File: src/rtl/decode_controller.sv
// ---------------------------------------------------------------------------
// decode_controller
//
// Decode-stage pipeline controller. It buffers {instr, pc} pairs from the
// fetch controller in a small circular skid buffer. The head entry goes to
// execute, subject to downstream stall, a one-cycle load-use bubble and flush.
//
// Ports:
//   clk, reset_n            clock, asynchronous active-low reset
//   decode_enable           fetch presents a valid instr_in/pc_in this cycle
//   instr_in, pc_in         fetched instruction and its PC
//   execute_stall_external  execute cannot accept this cycle
//   execute_is_load         instruction in execute is a load
//   execute_rd              destination register of the instruction in execute
//   flush                   redirect; drop everything buffered
//   fetch_stall_external    decode cannot accept (registered state only)
//   execute_enable          head entry is issued this cycle
//   decode_instr_out/pc_out head entry (0 when the buffer is empty)
//   rs1_addr/rs2_addr/rd_addr  register fields of the head entry
//   hazard_stall_count      saturating count of load-use bubbles
// ---------------------------------------------------------------------------
module decode_controller #(
    parameter int XLEN      = 32,
    parameter int BUF_DEPTH = 2,   // 2 or 4 only; the pointers rely on power-of-two wrap
    parameter int CNT_W     = 16
) (
    input  logic             clk,
    input  logic             reset_n,
    input  logic             decode_enable,
    input  logic [XLEN-1:0]  instr_in,
    input  logic [XLEN-1:0]  pc_in,
    input  logic             execute_stall_external,
    input  logic             execute_is_load,
    input  logic [4:0]       execute_rd,
    input  logic             flush,
    output logic             fetch_stall_external,
    output logic             execute_enable,
    output logic [XLEN-1:0]  decode_instr_out,
    output logic [XLEN-1:0]  decode_pc_out,
    output logic [4:0]       rs1_addr,
    output logic [4:0]       rs2_addr,
    output logic [4:0]       rd_addr,
    output logic [CNT_W-1:0] hazard_stall_count
);

    localparam int PTR_W = $clog2(BUF_DEPTH);
    localparam int OCC_W = PTR_W + 1;
    localparam logic [OCC_W-1:0] DEPTH_C = OCC_W'(BUF_DEPTH);

    localparam logic [6:0] OP_LUI    = 7'b0110111;
    localparam logic [6:0] OP_AUIPC  = 7'b0010111;
    localparam logic [6:0] OP_JAL    = 7'b1101111;
    localparam logic [6:0] OP_R      = 7'b0110011;
    localparam logic [6:0] OP_STORE  = 7'b0100011;
    localparam logic [6:0] OP_BRANCH = 7'b1100011;

    typedef enum logic [1:0] {
        IDLE   = 2'd0,
        DECODE = 2'd1,
        HAZARD = 2'd2
    } state_t;

    state_t            state_q, state_d;
    logic [XLEN-1:0]   instr_mem [BUF_DEPTH];
    logic [XLEN-1:0]   pc_mem    [BUF_DEPTH];
    logic [PTR_W-1:0]  head_q, tail_q;
    logic [OCC_W-1:0]  count_q;
    logic              hazard_done_q;   // head already took its bubble
    logic [CNT_W-1:0]  stall_cnt_q;

    logic              empty, full, push, pop;
    logic              uses_rs1, uses_rs2, hazard_raw, hazard_eff;
    logic [XLEN-1:0]   head_instr;
    logic [6:0]        opcode;

    assign empty = (count_q == '0);
    assign full  = (count_q == DEPTH_C);

    assign head_instr       = empty ? '0 : instr_mem[head_q];
    assign decode_instr_out = head_instr;
    assign decode_pc_out    = empty ? '0 : pc_mem[head_q];
    assign rs1_addr         = head_instr[19:15];
    assign rs2_addr         = head_instr[24:20];
    assign rd_addr          = head_instr[11:7];
    assign opcode           = head_instr[6:0];

    // NOTE: every output of an always_comb gets a default first, so no path
    // leaves it unassigned and no latch is inferred.
    always_comb begin
        uses_rs1 = 1'b1;
        uses_rs2 = 1'b0;
        case (opcode)
            OP_LUI, OP_AUIPC, OP_JAL:  uses_rs1 = 1'b0;
            OP_R, OP_STORE, OP_BRANCH: uses_rs2 = 1'b1;
            default: ;
        endcase
    end

    assign hazard_raw = !empty && execute_is_load && (execute_rd != 5'd0) &&
                        ((uses_rs1 && (rs1_addr == execute_rd)) ||
                         (uses_rs2 && (rs2_addr == execute_rd)));

    // After the bubble the load result is forwardable, so the same head is
    // not re-checked; the flag clears once that head pops.
    assign hazard_eff = hazard_raw && !hazard_done_q;

    assign execute_enable = (state_q == DECODE) && !empty && !hazard_eff &&
                            !execute_stall_external && !flush;

    assign push = decode_enable && !flush && !full;
    assign pop  = execute_enable;

    // Registered terms only: fetch derives decode_enable from this signal.
    assign fetch_stall_external = full || (state_q == HAZARD);

    assign hazard_stall_count = stall_cnt_q;

    always_comb begin
        state_d = state_q;
        if (flush) begin
            state_d = IDLE;
        end else begin
            case (state_q)
                IDLE: begin
                    if (push) state_d = DECODE;
                end
                DECODE: begin
                    if (hazard_eff && !execute_stall_external)
                        state_d = HAZARD;
                    else if (pop && !push && (count_q == OCC_W'(1)))
                        state_d = IDLE;
                end
                HAZARD:  state_d = DECODE;
                default: state_d = IDLE;
            endcase
        end
    end

    // NOTE: sequential state uses non-blocking assignments so every register
    // samples the pre-edge values regardless of statement order.
    always_ff @(posedge clk or negedge reset_n) begin
        if (!reset_n) begin
            state_q       <= IDLE;
            head_q        <= '0;
            tail_q        <= '0;
            count_q       <= '0;
            hazard_done_q <= 1'b0;
            stall_cnt_q   <= '0;
        end else begin
            state_q <= state_d;
            if ((state_q == HAZARD) && (stall_cnt_q != '1))
                stall_cnt_q <= stall_cnt_q + 1'b1;
            if (flush) begin
                head_q        <= '0;
                tail_q        <= '0;
                count_q       <= '0;
                hazard_done_q <= 1'b0;
            end else begin
                // Pointer width equals log2(depth), so increment wraps for free.
                if (push) tail_q <= tail_q + 1'b1;
                if (pop)  head_q <= head_q + 1'b1;
                case ({push, pop})
                    2'b10:   count_q <= count_q + 1'b1;
                    2'b01:   count_q <= count_q - 1'b1;
                    default: ;
                endcase
                if (pop)
                    hazard_done_q <= 1'b0;
                else if (state_q == HAZARD)
                    hazard_done_q <= 1'b1;
            end
        end
    end

    // NOTE: buffer storage has no reset; an entry is only visible while
    // count covers it, and the outputs are forced to 0 when empty.
    always_ff @(posedge clk) begin
        if (push) begin
            instr_mem[tail_q] <= instr_in;
            pc_mem[tail_q]    <= pc_in;
        end
    end

    // Fetch must honour fetch_stall_external; a push into a full buffer is
    // dropped. During flush the incoming word is discarded anyway.
    assert property (@(posedge clk) disable iff (!reset_n)
                     !(decode_enable && !flush && full));

endmodule

File: config.mk
export PLATFORM = ihp-sg13g2
export DESIGN_NAME = decode_controller
export DESIGN_NICKNAME = d
export VERILOG_FILES = /design/src/rtl/decode_controller.sv
export SDC_FILE = /design/constraint.sdc
export NUM_CORES = 1
export LEC_CHECK = 0
export BUFFER_PORTS_ARGS = -buffer_cell sg13g2_buf_2
export CORE_MARGIN = 20
export CORE_UTILIZATION = 50
export CTS_CLUSTER_SIZE = 7
export DETAILED_ROUTE_END_ITERATION = 8
export HOLD_SLACK_MARGIN = 0.02
export PLACE_DENSITY_LB_ADDON = 0.2
export SYNTH_ARGS = -nofsm -noshare
export SYNTH_HDL_FRONTEND = slang
export SYNTH_SLANG_ARGS = --single-unit
File: constraint.sdc
create_clock -name clk -period 1.4 [get_ports clk]
set_input_delay 0.21 -clock clk [delete_from_list [all_inputs] [get_ports clk]]
set_output_delay 0.21 -clock clk [all_outputs]
set_load 0.01 [all_outputs]
==> summary.txt, run 1 <==
Pwr
  • Pwr/cell area: between 800 and 900 nW/um^2
  • Power Internal: ~12 mW
  • Logic pwr share: ~18%
  • LEAKAGE: about 600 nW
  • NetSw: approximately 3.1 mW
  • Max VDD drop: between 20 and 25 mV
  • Switching portion of total power: a little over 20%
  • Clock group share of total power: about a third
  • Sequential share of power: about half

Clock tree
  • Clock latency on the worst-skew pair: 370 ps
  • Root Driver: buf_8
  • CTS Sinks: between 150 and 200
  • H-tree levels: 5
  • TritonCTS clock tree: done
  • CTS clk-pin slew, worst paths: around 30 ps
  • CTS Buffer Depth: 3
  • Total CTS buffers: between 40 and 50

Job
  • MaxCap Viol Count: 0

Min path
  • HP Class: input pin to flip-flop
  • Hold Path Depth: 2

Finish
  • # fillers: around 1,100
  • Register area: roughly 7400 sq um
  • Commonest non-fill, non-tap cells in the layout: buf_2, dfrbpq_1, mux2_1
  • Most common cell after layout, fill and taps aside: buf_2
  • Ant diodes: 0
  • Final core utilization: between 70% and 80%
  • Multi-input logic area: ~5800 sq um
  • Area grow syn2layout: 43.5%
  • Final #Nets: between 1,000 and 1,500
  • Share of cells above drive strength 1: between 30% and 40%

Floorplan
  • Die area: ~41,000 sq um
  • Die H: a little over 200 microns
  • Die X: 203 microns
  • IO Pins: about 170
  • TAP cells: 0
  • Core ar.: between 20,000 and 30,000 sq um
  • Initial Util: about half
  • Row count: 42

Timing
  • Final Hold Fails: 0
  • Setup tns final: -13,280 ps
  • Final Slew Violations: 0
  • FMAX: roughly 530 MHz
  • Max-fanout violation count: 1
  • Minimum clock period: about 1900 ps
  • RSZ-0062 raised after global routing: yes
  • Slew headroom: 89.9%
  • Clk_skew: 4.56 ps
  • Final setup viols: 67
  • Worst slew pin tran: ~250 ps
  • Fin crit share: 134%
  • PnR worst setup slack: -476 ps

Critical path
  • Bufs and invs on worst path: 3
  • Critical path, cell by cell: buf_8 -> mux2_2 -> buf_1 -> nand3b_1 -> or4_1 -> nor4_2 -> nor4_2 -> buf_2
  • Most common cell type on the critical path: nor4_2
  • Crit-path max cell delay: 260 ps
  • Critical path class: flip-flop to output port
  • Worst setup EP type: output port
  • Critical path depth: 8
  • Critical Path RT: about 1200 ps
  • WP data arrival: about 1700 ps
  • Worst r2r path cells: 20
  • Worst-path fanout max: 8
  • Critical path's slowest cell: dfrbpq_2
  • R2R Setup Slk: -390 ps
  • Largest delay share family, worst path: simple AND/OR/NAND/NOR gates
  • Worst setup SP type: flip-flop

Detailed routing
  • Via count: 5,840
  • Drt wl/cell: about 27 microns
  • DRT Wirelength: slightly below 30 mm
  • DRC Markers: 0
  • Post-route ant nets: 0
  • Initial detailed-routing violation count: about 300
  • Vias per cell: between 5 and 6
  • First-pass iteration count of the detailed router: 4

Synth
  • Distinct cells, synth: 39
  • Cell taking the most area after synthesis: dfrbpq_1
  • Mean Syn Cell Area: just over 20 sq um
  • Cells after synthesis: roughly 650
  • Synth Flop Type: dfrbpq_1
  • Ys Warns: 1
  • #FFs+latches synth: between 150 and 200
  • Synth area leaders: dfrbpq_1, mux2_1, nand2_1, a21oi_1, buf_1
  • Area share of the largest cell type after synthesis: a little under three fifths
  • Synthesized cell area: ~13,000 sq um
  • Register area share after synthesis: between 50% and 60%

Placed design
  • Final RePlAce weighted congestion: 0.583
  • Pre-CTS setup slack: -201 ps
  • Post-DP HPWL: approximately 22 mm
  • I/O Buffers: approximately 170

Run status
  • Run status: finished with violations
  • Failing checks: fanout limit, setup timing

Global routing
  • Largest net degree at the start of global routing: 17
  • Remaining global-route overflow: 0
  • Vias in the first global route: approximately 6,200
  • GRT Total Usage: just under 9%
  • Global-route wire length before repair: between 40 and 50 mm
  • Initial antenna violation count: 0
==> final cells by class <==
cell class              instances  area share (%)
flip-flops and latches        151            38.6
multi-input cells             432            30.1
repair buffers                299            17.7
clock buffers                  50            7.88
tie cells                     128            4.84
inverters                      14           0.577
clock inverters                 9           0.255
==> power groups by stage <==
stage / Combinational (mW) / Clock [mW] / Sequential [mW]
after floorplan: 1.54 / 0 / 7.75
after global placement: 2.17 / 0 / 7.89
after detailed placement: 2.23 / 0 / 7.94
after CTS: 2.30 / 4.93 / 7.90
after global routing: 2.93 / 5.12 / 8.05
final: 2.72 / 4.89 / 7.95
==> routing by layer <==
| layer | vias up | track usage [%] | routed length [microns] |
|---|---|---|---|
| Metal1 | 3088 | - | - |
| Metal2 | 2669 | 21.6 | 15900 |
| Metal3 | 83 | 14.3 | 12800 |
| Metal4 | 0 | 0.0106 | 407 |
| Metal5 | - | 0 | 0 |
==> stage by stage <==
step | total power, mW | cell area (sq um) | cells | hold slack (ps)
after floorplan | 9.29 | 14300 | 778 | 262
after global placement | 10.1 | 16100 | 990 | 279
after detailed placement | 10.2 | 16100 | 990 | 280
after CTS | 15.1 | 17800 | 1052 | 20.5
after global routing | 16.1 | 19200 | 1083 | 20.6
final | 15.6 | 19200 | 1083 | 41.6
==> synth_stat cells (all sizes together) (10+ instances only) <==
library cell	number
nor2	14
dfrbpq	151
xnor2	11
nand3	11
inv	14
a21oi	61
nand2	108
buf	53
and2	16
mux2	144
nor3	10
==> worst paths after layout <==
kind	startpoint	end
setup / recovery	head_q	execute_enable
hold / removal	instr_in[24]	instr_mem[0][24]
setup reg to reg	count_q[0]	count_q[0]
hold reg to reg	hazard_stall_count[10]	hazard_stall_count[10]
max in group asynchronous	reset_n	head_q
min in group asynchronous	reset_n	hazard_stall_count[15]
==> registers in the layout, summed over array words and instances, names as in the netlist <==
register	count
hazard_done_q	1
tail_q	1
head_q	1
count_q	2
instr_mem	64
state_q	2
pc_mem	64
hazard_stall_count	16
==> cell families after synthesis <==
kind of cell,count (synthesis),synth area share [%]
mux,144,19.7
other cells,1,0.0543
compound gates,77,5.65
xor+xnor,17,1.85
buf+inv,67,4.96
flops,151,55.4
simple gates,194,12.4
==> what timing repair did <==
item,CTS,global route
hold endpoints to repair,0,3
hold buffers,0,3
endpoints found under the setup margin,100,207
gates resized for setup,33,169
pin swaps,2,22
setup buffers,3,30
Note: power is estimated with default switching activity, not from simulation.
==> run 2, diff against run 1 <==
==> constraint.sdc (replaced) <==
create_clock -name clk -period 1.4 [get_ports clk]
set_input_delay 0.21 -clock clk [delete_from_list [all_inputs] [get_ports clk]]
set_output_delay 0.21 -clock clk [all_outputs]
set_load 0.005 [all_outputs]
==> run 2 against run 1 <==
  * The run still ends with fanout limit, setup timing unresolved
  * Hold slack got worse by 2.8 ps
  * Die area unchanged
  * Global-route usage increased by 0.41 points
  * First-iteration DRC count decreased by 8.1%
  * Cell count increased by 0.46%
  * Power decreased by 0.16%
  * Critical endpoint unchanged
  * Largest cell class unchanged
  * Largest power group unchanged
==> summary.txt, run 2 (same netlist as run 1, synthesis figures left out) <==
Global routing
  • Vias in the first global route: 6,377
  • GRT Total Usage: a little under a tenth
  • Remaining global-route overflow: 0
  • Global-route wire length before repair: ~44 mm
  • Largest net degree at the start of global routing: 17
  • Initial antenna violation count: 0

Pwr
  • Sequential share of power: between 50% and 60%
  • Pwr/cell area: ~800 nW/um^2
  • LEAKAGE: between 500 and 600 nW
  • Post-route total power: 15.5 mW
  • Switching portion of total power: between 10% and 20%
  • Clock group share of total power: between 30% and 40%
  • Max VDD drop: around 13 mV
  • Logic pwr share: around 17%
  • NetSw: between 3 and 4 mW
  • Power Internal: about 12 mW

Detailed routing
  • Drt wl/cell: 26.8 microns
  • Via count: roughly 5,900
  • Post-route ant nets: 0
  • First-pass iteration count of the detailed router: 4
  • Vias per cell: between 5 and 6
  • DRT Wirelength: just under 30 mm
  • Initial detailed-routing violation count: approximately 270
  • DRC Markers: 0

Clock tree
  • Total CTS buffers: between 40 and 50
  • TritonCTS clock tree: done
  • CTS Buffer Depth: 3
  • Clock latency on the worst-skew pair: between 300 and 400 ps
  • H-tree levels: 5
  • CTS Sinks: around 150
  • CTS clk-pin slew, worst paths: 20 ps
  • Root Driver: buf_8

Run status
  • Failing checks: fanout limit, setup timing
  • Run status: finished with violations

Critical path
  • Worst r2r path cells: 11
  • CP startpoint: head_q
  • Worst setup EP type: output port
  • Worst setup SP type: flip-flop
  • Worst-path fanout max: 8
  • Reg2reg end: count_q[1]
  • Critical path class: flip-flop to output port
  • Setup crit end: execute_enable
  • WP data arrival: 1680 ps
  • Critical Path RT: 1190 ps
  • R2R Setup Slk: -230 ps
  • Reg2reg start: head_q

Finish
  • Final #Nets: between 1,000 and 1,500
  • Area grow syn2layout: 45.0%
  • Final cell count without fillers: around 1,100
  • Most common cell after layout, fill and taps aside: buf_2
  • Commonest non-fill, non-tap cells in the layout: buf_2, dfrbpq_1, mux2_1
  • Share of cells above drive strength 1: slightly below 40%
  • Ant diodes: 0

Timing
  • FMAX: about 530 MHz
  • Setup tns final: -4260 ps
  • Final setup viols: 66
  • Minimum clock period: roughly 1900 ps
  • Final Hold Fails: 0
  • Slew headroom: 90.8%
  • RSZ-0062 raised after global routing: yes
  • Fin crit share: 135%
  • Worst slew pin tran: about 230 ps
  • Max-fanout violation count: 1
  • Final Slew Violations: 0
  • Hold WS: ~39 ps
  • PnR worst setup slack: -489 ps
  • Clk_skew: approximately 3.8 ps

Floorplan
  • Die H: slightly above 200 microns
  • IO Pins: approximately 170
  • Die X: 203 microns
  • TAP cells: 0
  • Core ar.: between 20,000 and 30,000 sq um
  • Initial Util: slightly above 50%
  • Row count: 42
  • Die area: a little over 40,000 sq um

Placed design
  • Post-Place Cells: around 1,000
  • I/O Buffers: between 150 and 200
  • Final RePlAce weighted congestion: between 0.5 and 0.6
  • Post-DP HPWL: approximately 22 mm
  • Pre-CTS setup slack: -196 ps

Job
  • MaxCap Viol Count: 0

Min path
  • HP Class: input pin to flip-flop
  • HP Start: instr_in[23]
-- run 2: changes by cell type in the layout (fill, tap and decap cells not counted), sizes merged --
cell,delta
buf,-1
dlygate4sd3,+6
-- run 2: worst min-delay path by stage --
stage                     slack, ps  cells past startpoint                endpoint
after floorplan                 260                      2           hazard_done_q
after global placement          280                      1  hazard_stall_count[10]
after detailed placement        280                      1   hazard_stall_count[5]
after CTS                        20                      2           pc_mem[0][12]
after global routing             20                      2            pc_mem[0][2]
final                            40                      2        instr_mem[0][23]
-- run 2: timing repair --
item / CTS / global route
resized for setup: 172 / 37
setup buffers: 24 / 21
pin swaps: 53 / 17
hold buffers: 5 / 4
endpoints found under the setup margin: 117 / 197
hold endpoints to repair: 5 / 4
-- run 2: stage by stage --
| step | util, % | cell area [sq um] |
|---|---|---|
| floorplan | - | 14300 |
| global placement | 62.7 | 16300 |
| detailed placement | 62.7 | 16300 |
| CTS | 73.5 | 19000 |
| global route | 74.8 | 19400 |
| finish | 74.8 | 19400 |
-- run 2: routing by layer --
metal,global-route usage [%],wire length (microns),vias up
Metal3,14.8,12800,93
Metal4,0.0637,470,2
Metal5,0,2,-
Metal2,22.8,15900,2690
Metal1,-,-,3082
-- run 2: power by group through the flow --
stage / clock (mW) / combinational [mW] / sequential, mW
finish: 4.89 / 2.70 / 7.95
global route: 5.13 / 2.92 / 8.04
CTS: 4.93 / 2.59 / 7.94
detailed placement: 0 / 2.19 / 7.94
global placement: 0 / 2.13 / 7.89
floorplan: 0 / 1.47 / 7.75
-- run 2: area by class of cell --
class,instances,area [sq um]
flip-flops and latches,151,7400
fillers,1066,6540
multi-input cells,432,5800
repair buffers,305,3580
clock buffers,49,1500
tie cells,128,929
inverters,14,111
clock inverters,9,49.0
-- run 2: worst max-delay path: stages, from the launching register on --
cell,delay (ps)
dfrbpq_2,250
buf_1,100
mux2_2,200
xnor2_1,100
and4_2,100
a221oi_1,150
nor3_2,90
nor4_2,190
buf_2,130
==> run 3, diff against run 2 <==
- CORE_UTILIZATION: 50 -> 51
- CTS_BUF_LIST: default -> sg13g2_buf_2 sg13g2_buf_4 sg13g2_buf_8
- PLACE_DENSITY: default -> 0.84
- PLACE_DENSITY_LB_ADDON: 0.2 -> default
==> run 3 against run 2 <==
  * The flow still finishes with violations (fanout limit, setup timing)
  * Die area is 1.6% lower
  * Setup slack worse by 34 ps
  * Non-clock buffer count shrank 1
  * Global-route usage fell by 0.19 points
  * Maximum frequency decreased by 1.8%
  * Combinational power grew 2%
==> summary.txt, run 3 (same netlist as run 1, synthesis figures left out) <==
Finish
  • Most common cell after layout, fill and taps aside: buf_2
  • Final #Nets: 1,155
  • Final core utilization: approximately three quarters
  • Commonest non-fill, non-tap cells in the layout: buf_2, dfrbpq_1, mux2_1
  • Multi-input logic area: 5800 sq um
  • # fillers: just under 1,000
  • Register area: between 7000 and 8000 sq um
  • Area grow syn2layout: 43.5%
  • Share of cells above drive strength 1: about two fifths
  • Post-route cell area: between 15,000 and 20,000 sq um
  • Ant diodes: 0
  • Final cell count without fillers: between 1,000 and 1,500

Detailed routing
  • Post-route ant nets: 0
  • Initial detailed-routing violation count: 321
  • DRC Markers: 0
  • Via count: 5,863
  • Drt wl/cell: 27.5 microns
  • DRT Wirelength: about 30 mm
  • Vias per cell: between 5 and 6
  • First-pass iteration count of the detailed router: 4

Clock tree
  • CTS Sinks: 151
  • TritonCTS clock tree: done
  • CTS clk-pin slew, worst paths: around 30 ps
  • CTS Buffer Depth: 3
  • H-tree levels: 5
  • Clock latency on the worst-skew pair: roughly 300 ps
  • Total CTS buffers: 49
  • Root Driver: buf_8

Timing
  • Clk_skew: roughly 4.6 ps
  • Final setup viols: between 50 and 60
  • Fin crit share: 137%
  • FMAX: about 520 MHz
  • RSZ-0062 raised after global routing: yes
  • Final Hold Fails: 0
  • Setup tns final: -6370 ps
  • Minimum clock period: 1920 ps
  • PnR worst setup slack: -523 ps
  • Max-fanout violation count: 1
  • Slew headroom: between 80% and 90%
  • Hold WS: 103 ps
  • Worst slew pin tran: 257 ps
  • Final Slew Violations: 0

Critical path
  • Critical Path RT: between 1000 and 1500 ps
  • Largest delay share family, worst path: compound AO/OA/AOI/OAI gates
  • Most common cell type on the critical path: buf_2
  • Critical path class: flip-flop to output port
  • Worst setup EP type: output port
  • Critical path, cell by cell: buf_8 -> mux2_2 -> a221oi_1 -> a22oi_1 -> o21ai_1 -> nor3_2 -> nor4_2 -> buf_2 -> buf_2
  • WP data arrival: around 1700 ps
  • Crit-path max cell delay: about 210 ps
  • Bufs and invs on worst path: 3
  • Critical path's slowest cell: dfrbpq_2
  • Worst r2r path cells: 11
  • Worst-path fanout max: 8
  • Critical path depth: 9
  • Worst setup SP type: flip-flop

Global routing
  • Global-route wire length before repair: around 43 mm
  • Vias in the first global route: 5,988
  • Remaining global-route overflow: 0
  • Initial antenna violation count: 0
  • Largest net degree at the start of global routing: 17
  • GRT Total Usage: under 10%

Pwr
  • Pwr/cell area: about 770 nW/um^2
  • LEAKAGE: 594 nW
  • Max VDD drop: ~16 mV
  • Post-route total power: between 10 and 15 mW

Min path
  • HP Class: input pin to flip-flop
  • Hold Path Depth: 2

Floorplan
  • Die X: between 200 and 250 microns
  • Die area: 40,800 sq um
  • Row count: 42
  • Die H: just over 200 microns
  • Core ar.: roughly 26,000 sq um
  • TAP cells: 0
  • IO Pins: 172
  • Initial Util: between 50% and 60%

Placed design
  • Post-DP HPWL: between 20 and 25 mm
  • Final RePlAce weighted congestion: approximately 0.55
  • I/O Buffers: approximately 170
  • Pre-CTS setup slack: -158 ps
  • Placed cell areas: between 15,000 and 20,000 sq um
  • Post-Place Cells: 994

Run status
  • Failing checks: fanout limit, setup timing
  • Run status: finished with violations

Job
  • MaxCap Viol Count: 0
## run 3: changes by cell type in the layout (fill, tap and decap cells not counted), moves of 4 or more
| cell | before | now |
|---|---|---|
| buf_1 | 54 | 64 |
| buf_4 | 15 | 11 |
| nand2_1 | 50 | 45 |
| dlygate4sd3_1 | 9 | 0 |
| nand2_2 | 58 | 63 |
## run 3: worst paths after layout
check	start	endpoint	slack, ps
worst max-delay path	head_q	execute_enable	-520
min in group asynchronous	reset_n	hazard_stall_count[15]	120
max in group asynchronous	reset_n	state_q[1]	950
worst min-delay path	pc_in[9]	pc_mem[0][9]	100
worst min register to register	hazard_stall_count[10]	hazard_stall_count[10]	290
worst max register to register	head_q	count_q[1]	-280
## run 3: area by class of cell
cell class / count / share of cell area (%)
flip-flops and latches: 151 / 38.6
multi-input cells: 432 / 30.3
repair buffers: 304 / 19.5
clock buffers: 49 / 6.03
tie cells: 128 / 4.84
inverters: 14 / 0.577
clock inverters: 9 / 0.255
## run 3: where the power goes
group	total, mW	switching [mW]	internal, mW
clock	3.95	1.38	2.58
sequential	7.96	0.524	7.44
combinational	2.76	1.10	1.66
## run 3: metal layers
layer	global-route usage (%)	vias up	wire, microns
Metal1	-	3094	-
Metal2	23.8	2634	17400
Metal3	13.3	135	11700
Metal4	0.0753	0	824
Metal5	0	-	0
## run 3: repair_timing
item,CTS,global route
pin swaps,15,50
hold buffers,0,0
resized for setup,93,133
endpoints found under the setup margin,59,137
setup buffers,23,32
